--- config.mk ---
export PLATFORM = asap7
export DESIGN_NAME = lfsr_step_ctrl
export DESIGN_NICKNAME = d
export VERILOG_FILES = /design/src/rtl/lfsr_step_ctrl.sv
export SDC_FILE = /design/constraint.sdc
export NUM_CORES = 1
export LEC_CHECK = 0
export ABC_AREA = 1
export BUFFER_PORTS_ARGS = -buffer_cell BUFx2_ASAP7_75t_R
export CAP_MARGIN = 10
export CORE_ASPECT_RATIO = 1.4
export CORE_MARGIN = 1.2
export CORE_UTILIZATION = 33
export CORNER = TC
export CTS_CLUSTER_SIZE = 24
export DETAILED_ROUTE_END_ITERATION = 8
export PLACE_DENSITY = 0.6
export SLEW_MARGIN = 20
export SYNTH_ARGS = -nofsm -noshare
export SYNTH_HDL_FRONTEND = slang
export SYNTH_SLANG_ARGS = --single-unit
export TNS_END_PERCENT = 1
--- constraint.sdc ---
# times in ps, capacitances in fF
create_clock -name clk -period 545 [get_ports clk]
set_input_delay 54.5 -clock clk [delete_from_list [all_inputs] [get_ports clk]]
set_output_delay 54.5 -clock clk [all_outputs]
set_load 2 [all_outputs]
--- src/rtl/lfsr_step_ctrl.sv ---
`default_nettype none
// ============================================================================
// Module   : lfsr_step_ctrl
// Purpose  : Turns a bouncy push-switch and mode selector into single-cycle
//            LFSR step pulses (manual, auto-rate, burst) with a step counter.
// Revision : 1.0
// ============================================================================
module lfsr_step_ctrl #(
    parameter int DEBOUNCE_CYCLES = 4,
    parameter int PERIOD_BASE     = 16,
    parameter int TIMER_W         = 24
) (
    input  logic       clk,
    input  logic       rst,
    input  logic       btn_step,
    input  logic [1:0] mode,
    input  logic [1:0] rate_sel,
    input  logic [3:0] burst_len,
    output logic       step,
    output logic       busy,
    output logic [7:0] step_count
);

    localparam int DB_W = (DEBOUNCE_CYCLES > 1) ? $clog2(DEBOUNCE_CYCLES) : 1;
    localparam logic [DB_W-1:0] DB_LAST = DB_W'(DEBOUNCE_CYCLES - 1);

    localparam logic [1:0] MODE_MANUAL = 2'b00;
    localparam logic [1:0] MODE_AUTO   = 2'b01;
    localparam logic [1:0] MODE_BURST  = 2'b10;

    typedef enum logic [1:0] {
        ST_IDLE  = 2'd0,
        ST_AUTO  = 2'd1,
        ST_BURST = 2'd2
    } state_t;

    logic [1:0]         sync_q, sync_d;
    logic               db_level_q, db_level_d;
    logic [DB_W-1:0]    db_cnt_q, db_cnt_d;
    logic               db_prev_q, db_prev_d;
    logic               press_q, press_d;
    logic [1:0]         mode_reg_q, mode_reg_d;
    state_t             state_q, state_d;
    logic [TIMER_W-1:0] timer_q, timer_d;
    logic [4:0]         remaining_q, remaining_d;
    logic               step_q, step_d;
    logic               busy_q, busy_d;
    logic [7:0]         step_count_q, step_count_d;

    logic               mode_change;
    logic [TIMER_W-1:0] period_m1;
    logic               expire;

    // Input conditioning: sync stage 1 is bit 0, the debouncer watches bit 1.
    always_comb begin
        sync_d     = {sync_q[0], btn_step};
        db_level_d = db_level_q;
        db_cnt_d   = '0;
        if (sync_q[1] != db_level_q) begin
            if (db_cnt_q == DB_LAST) begin
                db_level_d = ~db_level_q;
            end else begin
                db_cnt_d = db_cnt_q + DB_W'(1);
            end
        end
        db_prev_d = db_level_q;
        press_d   = db_level_q & ~db_prev_q;
    end

    assign mode_reg_d  = mode;
    assign mode_change = (mode != mode_reg_q);

    // Comparing with >= lets a shortened period fire at once instead of waiting a wrap.
    assign period_m1 = (TIMER_W'(PERIOD_BASE) << rate_sel) - TIMER_W'(1);
    assign expire    = (timer_q >= period_m1);

    always_comb begin
        state_d     = state_q;
        timer_d     = timer_q;
        remaining_d = remaining_q;
        step_d      = 1'b0;

        if (mode_change) begin
            state_d     = ST_IDLE;
            timer_d     = '0;
            remaining_d = '0;
        end else begin
            case (state_q)
                ST_IDLE: begin
                    case (mode_reg_q)
                        MODE_MANUAL: step_d = press_q;
                        MODE_AUTO: begin
                            state_d = ST_AUTO;
                            timer_d = '0;
                        end
                        MODE_BURST: begin
                            if (press_q) begin
                                remaining_d = (burst_len == 4'd0) ? 5'd16 : {1'b0, burst_len};
                                timer_d     = '0;
                                state_d     = ST_BURST;
                            end
                        end
                        default: ;
                    endcase
                end
                ST_AUTO, ST_BURST: begin
                    if (expire) begin
                        step_d  = 1'b1;
                        timer_d = '0;
                        if (state_q == ST_BURST) begin
                            remaining_d = remaining_q - 5'd1;
                            if (remaining_q == 5'd1) begin
                                state_d = ST_IDLE;
                            end
                        end
                    end else begin
                        timer_d = timer_q + TIMER_W'(1);
                    end
                end
                default: state_d = ST_IDLE;
            endcase
        end
    end

    assign busy_d       = (state_d == ST_BURST);
    assign step_count_d = step_count_q + {7'd0, step_q};

    always_ff @(posedge clk) begin
        if (!rst) begin
            sync_q       <= '0;
            db_level_q   <= 1'b0;
            db_cnt_q     <= '0;
            db_prev_q    <= 1'b0;
            press_q      <= 1'b0;
            mode_reg_q   <= 2'b00;
            state_q      <= ST_IDLE;
            timer_q      <= '0;
            remaining_q  <= '0;
            step_q       <= 1'b0;
            busy_q       <= 1'b0;
            step_count_q <= '0;
        end else begin
            sync_q       <= sync_d;
            db_level_q   <= db_level_d;
            db_cnt_q     <= db_cnt_d;
            db_prev_q    <= db_prev_d;
            press_q      <= press_d;
            mode_reg_q   <= mode_reg_d;
            state_q      <= state_d;
            timer_q      <= timer_d;
            remaining_q  <= remaining_d;
            step_q       <= step_d;
            busy_q       <= busy_d;
            step_count_q <= step_count_d;
        end
    end

    assign step       = step_q;
    assign busy       = busy_q;
    assign step_count = step_count_q;

endmodule
`default_nettype wire

==> summary.md, run 1 <==
| Metric | Value |
|---|---|
| Setup Viol. Count Final | `0` |
| Placed cells | `309` |
| Warnings from Yosys | `1` |
| Root Driver | `BUFx2` |
| TritonCTS clock tree | `built` |
| Max Transition Viols Final | `0` |
| M2 wire length | `156 um` |
| Vias in the first global route | `1668` |
| Syn_area_per_cell | `0.126 um2` |
| Final GP Congestion | `0.536` |
| Area contributors post-synth | `DFFHQNx1 (35%), NOR2x1 (8.4%), OAI21x1 (7.8%), AOI21x1 (5.6%), NAND2x1 (5.2%)` |
| Largest net degree at the start of global routing | `13` |
| DRT Wirelength | `398 um` |
| CTS buffer count | `5` |
| Dpl cell area | `30.4 um2` |
| DR WL M3 | `204 um` |
| # DRC | `0` |
| Ys flop type | `DFFHQNx1` |
| Final #Nets | `249` |
| Util after Layout | `39.3%` |
| Post-CTS Setup Inserts | `0` |
| Total track usage | `4.05%` |
| Worst hold path class | `input port to flop` |
| Cell area after synthesis | `27.0 um2` |
| Critical Path RT | `584 ps` |
| Setup Crit Path Kind | `flop to flop` |
| Antenna cells | `0` |
| Vias per Instance | `5.07` |
| Die Ht | `13.1 um` |
| Final period utilization | `47.1%` |
| Status | `finished clean` |
| Max-Cap Viols | `0` |
| Flop-to-flop setup slack | `288 ps` |
| Max incr delay on CP | `82 ps` |
| CP startpoint kind | `flop` |
| Final hold viol count | `0` |
| HPWL Detailed | `318 um` |
| Max FO, Critical Path | `9` |
| Share of the synthesized area in the top cell type | `34.5%` |
| Die ar. | `132 um2` |
| Post-synthesis compound-gate area fraction | `18.4%` |
| WP buf/inv | `1` |
| Netlist cell types | `26` |
| Share of cells above drive strength 1 | `31.4%` |
| Std cell rows | `39` |
| WL per Instance | `1.26 um` |
| CP max stage cell | `DFFHQNx1` |
| Cells after Synth | `214` |
| Gr ovfl total | `0` |
| First-pass GRT wire length | `705 um` |
| Async SR Flop Fraction | `0%` |
| DR pass1 iterations | `3` |
| Clk pin slew, worst setup/hold paths | `36 ps` |
| Overall Power | `0.133 mW` |
| Crit end category | `flop` |
| Peak VDD IR | `1.20 mV` |
| Core area | `79.6 um2` |
| PwrDens | `4250 nW/um2` |
| # resized after CTS | `0` |
| Longest Clk Path Bufs | `2` |
| Number of synthesized register bits | `32` |
| Setup TNS | `0 ps` |
| M4 WL | `24 um` |
| Leakage | `27.2 nW` |
| Setup Skew | `6.34 ps` |
| Cell family with most CP delay | `flip-flops` |
| Xor and xnor fraction of the mapped netlist area | `5.93%` |
| Adder and majority gate portion of the synthesized area | `0%` |
| Vias | `1607` |
| Post-synthesis sequential area ratio | `34.5%` |
| Worst path cell trace | `XOR2x2 -> INVx5 -> OAI21x1 -> NOR2x1 -> NOR2x2` |
| Synthesis-to-layout area growth | `15.7%` |
| CTS hold repair buffers | `0` |
| Net count after synthesis | `225` |
| I/O pins | `21` |
| Max Freq | `3900 MHz` |
| Die width | `10.1 um` |
| Post-Layout Inst Area | `31.3 um2` |
| Initial DRC count | `19` |
| Initial Util | `34.0%` |
| CTS H-tree lvls | `2` |
| RSZ-0062 raised after global routing | `no` |
| Clock sink count | `32` |
| Final min period | `257 ps` |
| Routed Antenna Nets | `0` |
| Worst-Skew Late Latency | `53 ps` |
| Worst-Margin Slew | `72.1 ps` |
| Final Instance Count excl. Fillers | `317` |
| Critical path data arrival time | `296 ps` |
| Largest family of logic cells by synthesized area | `simple AND/OR/NAND/NOR gates` |
| Biggest area consumer among synthesized cells | `DFFHQNx1` |
| Post-synthesis simple-gate area fraction | `33.5%` |
| I/O Buffers | `20` |
| Rel. slew slack | `77.5%` |
report_power, final:
part	total [mW]	switching [mW]	internal, mW
Combinational	0.0116	0.00713	0.00441
Clock	0.0514	0.0256	0.0258
Sequential	0.0700	0.000622	0.0694
Total	0.133	0.0334	0.0996
synthesized netlist by cell type, drive strengths merged (3+ instances only):
| library cell | n |
|---|---|
| OA21 | 5 |
| XOR2 | 7 |
| AOI21 | 13 |
| NOR2 | 34 |
| BUF | 3 |
| AND3 | 10 |
| DFFHQN | 32 |
| NAND2 | 20 |
| AO21 | 7 |
| AND2 | 9 |
| NAND3 | 5 |
| OR3 | 5 |
| OAI21 | 18 |
| INV | 36 |
| XNOR2 | 3 |
area by class of cell:
cell class	count	area, um2
inverters	36	1.72
clock inverters	1	0.102
multi-input cells	143	15.6
well taps	78	2.27
clock buffers	7	0.773
repair buffers	20	1.46
fillers	426	48.3
flip-flops and latches	32	9.33
flip-flops by register name, summed over array words and instances, names as in the netlist:
signal and flops:
step_count 8, step 1, db_level_q 1, db_cnt_q 2, state_q 2, db_prev_q 1, mode_reg_q 2, press_q 1
remaining_q 5, timer_q 7, sync_q 2
final timing paths:
| check | from | to | depth (start not counted) |
|---|---|---|---|
| max | state_q[0] | remaining_q[3] | 5 |
| min | btn_step | sync_q[0] | 2 |
| max reg2reg | state_q[0] | remaining_q[3] | 5 |
| min reg2reg | db_prev_q | press_q | 1 |
stage by stage:
step                hold slack [ps]  setup slack [ps]
CTS                            14.6               287
global route                   11.4               279
finish                         16.5               288
global placement               49.4               288
floorplan                      48.9               308
detailed placement             50.2               286
kinds of logic after synthesis:
family / Yosys count
AOI/OAI and AO/OA: 45
buffers and inverters: 39
xor gates and xnor gates: 10
and+or+nand+nor: 88
DFF: 32
cell usage in the layout (no fill, tap or decap), drive strengths merged:
master  Yosys  final
AO21        7      7
OR2         2      2
OA21        5      5
NAND2      20     20
OR3         5      5
AOI21      13     13
NOR3        2      2
DFFHQN     32     32
OA211       2      2
AND2        9      9
AND3       10     10
INV        36     37
XNOR2       3      3
NAND3       5      5
BUF         3     27
OAI21      18     18
XOR2        7      7
AND4        1      1
NOR2       34     34
per-layer routing:
| layer | vias up | share of wire (%) | track usage (%) |
|---|---|---|---|
| M7 | - | 0 | 0 |
| M6 | 0 | 0 | 0 |
| M5 | 0 | 3.3 | 1.44 |
| M4 | 12 | 6.0 | 1.96 |
| M3 | 38 | 51 | 8.38 |
| M2 | 837 | 39 | 7.94 |
| M1 | 720 | - | - |
worst reg2reg max path, stage delays in order (launching register included):
cell and delay [ps]:
DFFHQNx1 82, XOR2x2 66, INVx5 20, OAI21x1 36, NOR2x1 26, NOR2x2 13
Note: power is estimated with default switching activity, not from simulation.
==> inputs of run 2 (changes only) <==
clock period = 246 ps   (was 545 ps; I/O delays follow)
==> summary.md, run 2 (synthesis results as in run 1) <==
| Metric | Value |
|---|---|
| Status | `finished clean` |
| Critical path data arrival time | `274 ps` |
| I/O Buffers | `20` |
| HPWL Detailed | `329 um` |
| Synthesis-to-layout area growth | `20.1%` |
| Hold Path Stages | `2` |
| Leakage | `29.6 nW` |
| Post-CTS Setup Inserts | `0` |
| Gr ovfl total | `0` |
| Worst R2R Path Depth | `8` |
| Vias in the first global route | `1757` |
| First-pass GRT wire length | `710 um` |
| Setup TNS | `0 ps` |
| Std cell rows | `39` |
| CTS buffer count | `5` |
| Min-Delay Endpoint | `step_count[2]` |
| Routed Antenna Nets | `0` |
| CP startpoint kind | `flop` |
| Final period utilization | `95.4%` |
| CTS H-tree lvls | `2` |
| Dpl cell area | `31.5 um2` |
| Setup Crit Path Kind | `flop to flop` |
| I/O pins | `21` |
| Final Instance Count excl. Fillers | `333` |
| Max-Cap Viols | `0` |
| Setup Viol. Count Final | `0` |
| Crit end category | `flop` |
| Flop-to-flop setup slack | `11 ps` |
| R2R Path End | `remaining_q[4]` |
| Clk pin slew, worst setup/hold paths | `34 ps` |
| Vias | `1663` |
| Commonest non-fill, non-tap cells in the layout | `DFFHQNx1 (32), INVx1 (30), BUFx2 (30), NOR2x1 (26), OAI21x1 (18)` |
| Worst hold path class | `input port to flop` |
| Final min period | `235 ps` |
| TritonCTS clock tree | `built` |
| Util after Layout | `40.8%` |
| Peak VDD IR | `2.26 mV` |
| Final #Nets | `265` |
| Overall Power | `0.280 mW` |
| PwrDens | `8610 nW/um2` |
| Setup Skew | `6.10 ps` |
| Most common cell after layout, fill and taps aside | `DFFHQNx1` |
| HP Start | `rst` |
| Die Ht | `13.1 um` |
| # DRC | `0` |
| Initial Util | `34.0%` |
| Initial DRC count | `25` |
| CTS hold repair buffers | `3` |
| Vias per Instance | `4.99` |
| # resized after CTS | `0` |
| Critical Path RT | `285 ps` |
| Core area | `79.6 um2` |
| Max Transition Viols Final | `0` |
| Longest Clk Path Bufs | `2` |
| Launch point of the worst reg-to-reg path | `timer_q[0]` |
| Total track usage | `4.07%` |
| Die width | `10.1 um` |
| Clock sink count | `32` |
| Die ar. | `132 um2` |
| Root Driver | `BUFx2` |
| Antenna cells | `0` |
| Placed cells | `321` |
| WL per Instance | `1.22 um` |
| Max Freq | `4260 MHz` |
| Max reg flops | `8` |
| Largest net degree at the start of global routing | `13` |
| Rel. slew slack | `80.5%` |
| Worst-Margin Slew | `62.5 ps` |
| Final hold viol count | `0` |
| Worst-Skew Late Latency | `52 ps` |
| DRT Wirelength | `405 um` |
| DR pass1 iterations | `3` |
| Post-Layout Inst Area | `32.5 um2` |
| RSZ-0062 raised after global routing | `no` |
| Final GP Congestion | `0.534` |
| Share of cells above drive strength 1 | `35.7%` |
| Max FO, Critical Path | `5` |
run 2: cell count changes in the layout (fill, tap and decap cells not counted), sizes merged:
cell	before	now
BUF	27	43
run 2: area by class of cell:
class                           count  area (um2)
Clock buffer                        7       0.642
Clock inverter                      1      0.0729
Fill cell                         433        47.1
Inverter                           36        1.72
Multi-Input combinational cell    143        15.6
Sequential cell                    32        9.33
Tap cell                           78        2.27
Timing Repair Buffer               36        2.80
run 2: stage by stage:
step / setup slack, ps / hold slack (ps)
3_3_place_gp: 11.8 / 47.3
3_5_place_dp: 11.1 / 47.6
6_report: 11.2 / 7.03
5_1_grt: 0.895 / 2.69
4_1_cts: 9.62 / 2.22
2_1_floorplan: 8.56 / 30.6
run 2: report_power, final:
| group | internal [mW] | switching [mW] | leakage (nW) | total (mW) |
|---|---|---|---|---|
| Combinational | 0.0113 | 0.0164 | 21.8 | 0.0277 |
| Clock | 0.0433 | 0.0537 | 0.793 | 0.0970 |
| Sequential | 0.154 | 0.00127 | 7.03 | 0.155 |
run 2: critical path, cell delays in order, from the launching register on:
cell      delay (ps)
DFFHQNx1          67
NOR2x2            20
NAND2x2           19
NAND2x2           13
INVx2              9
OAI21x1           18
OAI21x1           37
NOR2x1            26
NOR2x2            13
run 2: how the worst max path moves through the flow:
| stage | from | endpoint | slack, ps | cells after the start |
|---|---|---|---|---|
| 3_3_place_gp | timer_q[0] | remaining_q[4] | 12 | 8 |
| 2_1_floorplan | timer_q[3] | remaining_q[0] | 9 | 8 |
| 3_5_place_dp | timer_q[0] | remaining_q[1] | 11 | 8 |
| 6_report | timer_q[0] | remaining_q[4] | 11 | 8 |
| 4_1_cts | timer_q[0] | remaining_q[4] | 10 | 8 |
| 5_1_grt | timer_q[0] | remaining_q[4] | 0.9 | 8 |
run 2: per-layer routing:
metal / vias up / GRT usage (%) / routed length [um]
M1: 752 / - / -
M2: 849 / 8.10 / 154
M3: 50 / 8.47 / 208
M4: 12 / 1.86 / 30
M5: 0 / 1.35 / 11
M6: 0 / 0 / 0
M7: - / 0 / 0
==> inputs of run 3 (changes only) <==
CORE_UTILIZATION = 58   (was 33)
PLACE_DENSITY = 0.88   (was 0.6)
==> summary.md, run 3 (synthesis results as in run 1) <==
| Metric | Value |
|---|---|
| Rel. slew slack | `80.9%` |
| Psw | `0.0805 mW` |
| # DRC | `0` |
| TritonCTS clock tree | `built` |
| WL per Instance | `1.29 um` |
| # resized after CTS | `0` |
| Vias per Instance | `5.50` |
| Clock sink count | `32` |
| DR pass1 iterations | `2` |
| Die width | `8.17 um` |
| Max reg flops | `8` |
| First-pass GRT wire length | `699 um` |
| Antenna cells | `0` |
| Routed Antenna Nets | `0` |
| Peak VDD IR | `6.62 mV` |
| Critical Path RT | `287 ps` |
| Max Freq | `4240 MHz` |
| CTS H-tree lvls | `2` |
| Total track usage | `6.35%` |
| Clk pin slew, worst setup/hold paths | `36 ps` |
| Max Transition Viols Final | `0` |
| Crit end category | `flop` |
| Share of cells above drive strength 1 | `36.7%` |
| Die ar. | `85.6 um2` |
| Final min period | `236 ps` |
| Gr ovfl total | `0` |
| Clock group share of total power | `47.5%` |
| Initial DRC count | `11` |
| Util after Layout | `73.2%` |
| Worst hold path class | `input port to flop` |
| Seq pwr share | `44.2%` |
| Core area | `44.8 um2` |
| Smallest hold slack | `11.0 ps` |
| Commonest non-fill, non-tap cells in the layout | `BUFx2 (32), DFFHQNx1 (32), INVx1 (30), NOR2x1 (26), OAI21x1 (18)` |
| Status | `finished clean` |
| CP startpoint kind | `flop` |
| Comb power frac | `8.3%` |
| Leakage | `31.0 nW` |
| Final #Nets | `269` |
| Die Ht | `10.5 um` |
| Worst-Skew Late Latency | `56 ps` |
| Critical path data arrival time | `277 ps` |
| Final period utilization | `95.9%` |
| Final GP Congestion | `0.468` |
| Setup Skew | `6.77 ps` |
| Placed cells | `302` |
| Dpl cell area | `31.0 um2` |
| Setup Viol. Count Final | `0` |
| Setup Crit Path Kind | `flop to flop` |
| Final Instance Count excl. Fillers | `317` |
| Initial Util | `60.3%` |
| Root Driver | `BUFx2` |
| CTS buffer count | `5` |
| Std cell rows | `29` |
| DRT Wirelength | `409 um` |
| Post-Layout Inst Area | `32.8 um2` |
| I/O pins | `21` |
| HPWL Detailed | `326 um` |
| Place WS | `11.1 ps` |
| Longest Clk Path Bufs | `2` |
| Vias | `1745` |
| Pint | `0.270 mW` |
| Worst setup slack after layout | `10.0 ps` |
| Final hold viol count | `0` |
| Synthesis-to-layout area growth | `21.3%` |
| Max FO, Critical Path | `5` |
| Max-Cap Viols | `0` |
| Post-CTS Setup Inserts | `0` |
| Vias in the first global route | `1778` |
| RSZ-0062 raised after global routing | `yes` |
| Sw Share | `23.0%` |
| Worst-Margin Slew | `61.0 ps` |
| Largest net degree at the start of global routing | `13` |
| I/O Buffers | `20` |
| PwrDens | `10700 nW/um2` |
## run 3: worst paths after layout
path,startpoint,endpoint,slack [ps],depth (start not counted)
max,timer_q[3],remaining_q[4],10,8
max reg2reg,timer_q[3],remaining_q[4],10,8
min,burst_len[3],remaining_q[3],11,5
min reg2reg,db_prev_q,press_q,49,1
## run 3: timing repair
item / CTS / global route
hold endpoints to repair: 3 / 4
hold buffers: 4 / 3
setup endpoints to repair: 0 / 1
## run 3: critical path, stage by stage (launching register included)
cell,delay [ps]
DFFHQNx1,63
NOR2x1,24
NAND2x2,20
NAND2x2,13
INVx2,9
OAI21x1,18
OAI21x1,36
NOR2x1,26
NOR2x2,13
## run 3: per-layer routing
layer  wire (um)  global-route usage (%)
M2           137                    11.1
M3           225                    14.3
M4            33                    2.83
M5            13                    2.54
M6             0                       0
M7             0                       0
## run 3: power groups by stage
stage,logic [mW],clock network (mW),registers (mW)
CTS,0.0286,0.167,0.155
global placement,0.0275,0,0.162
floorplan,0.0214,0,0.162
finish,0.0292,0.166,0.155
detailed placement,0.0274,0,0.162
global route,0.0307,0.172,0.155
## run 3: through the flow
stage	total power, mW	setup TNS (ps)
6_report	0.350	0
5_1_grt	0.358	-0.708
4_1_cts	0.351	0
3_5_place_dp	0.189	0
3_3_place_gp	0.189	0
2_1_floorplan	0.183	0
## run 3: cell type report
class                      count  area (um2)
clock buffer                   7        1.24
clock inverter                 1       0.102
fill                         238        12.0
inverter                      36        1.72
multi-input combinational    143        15.6
sequential                    32        9.33
tap                           58        1.69
timing repair buffer          40        3.11
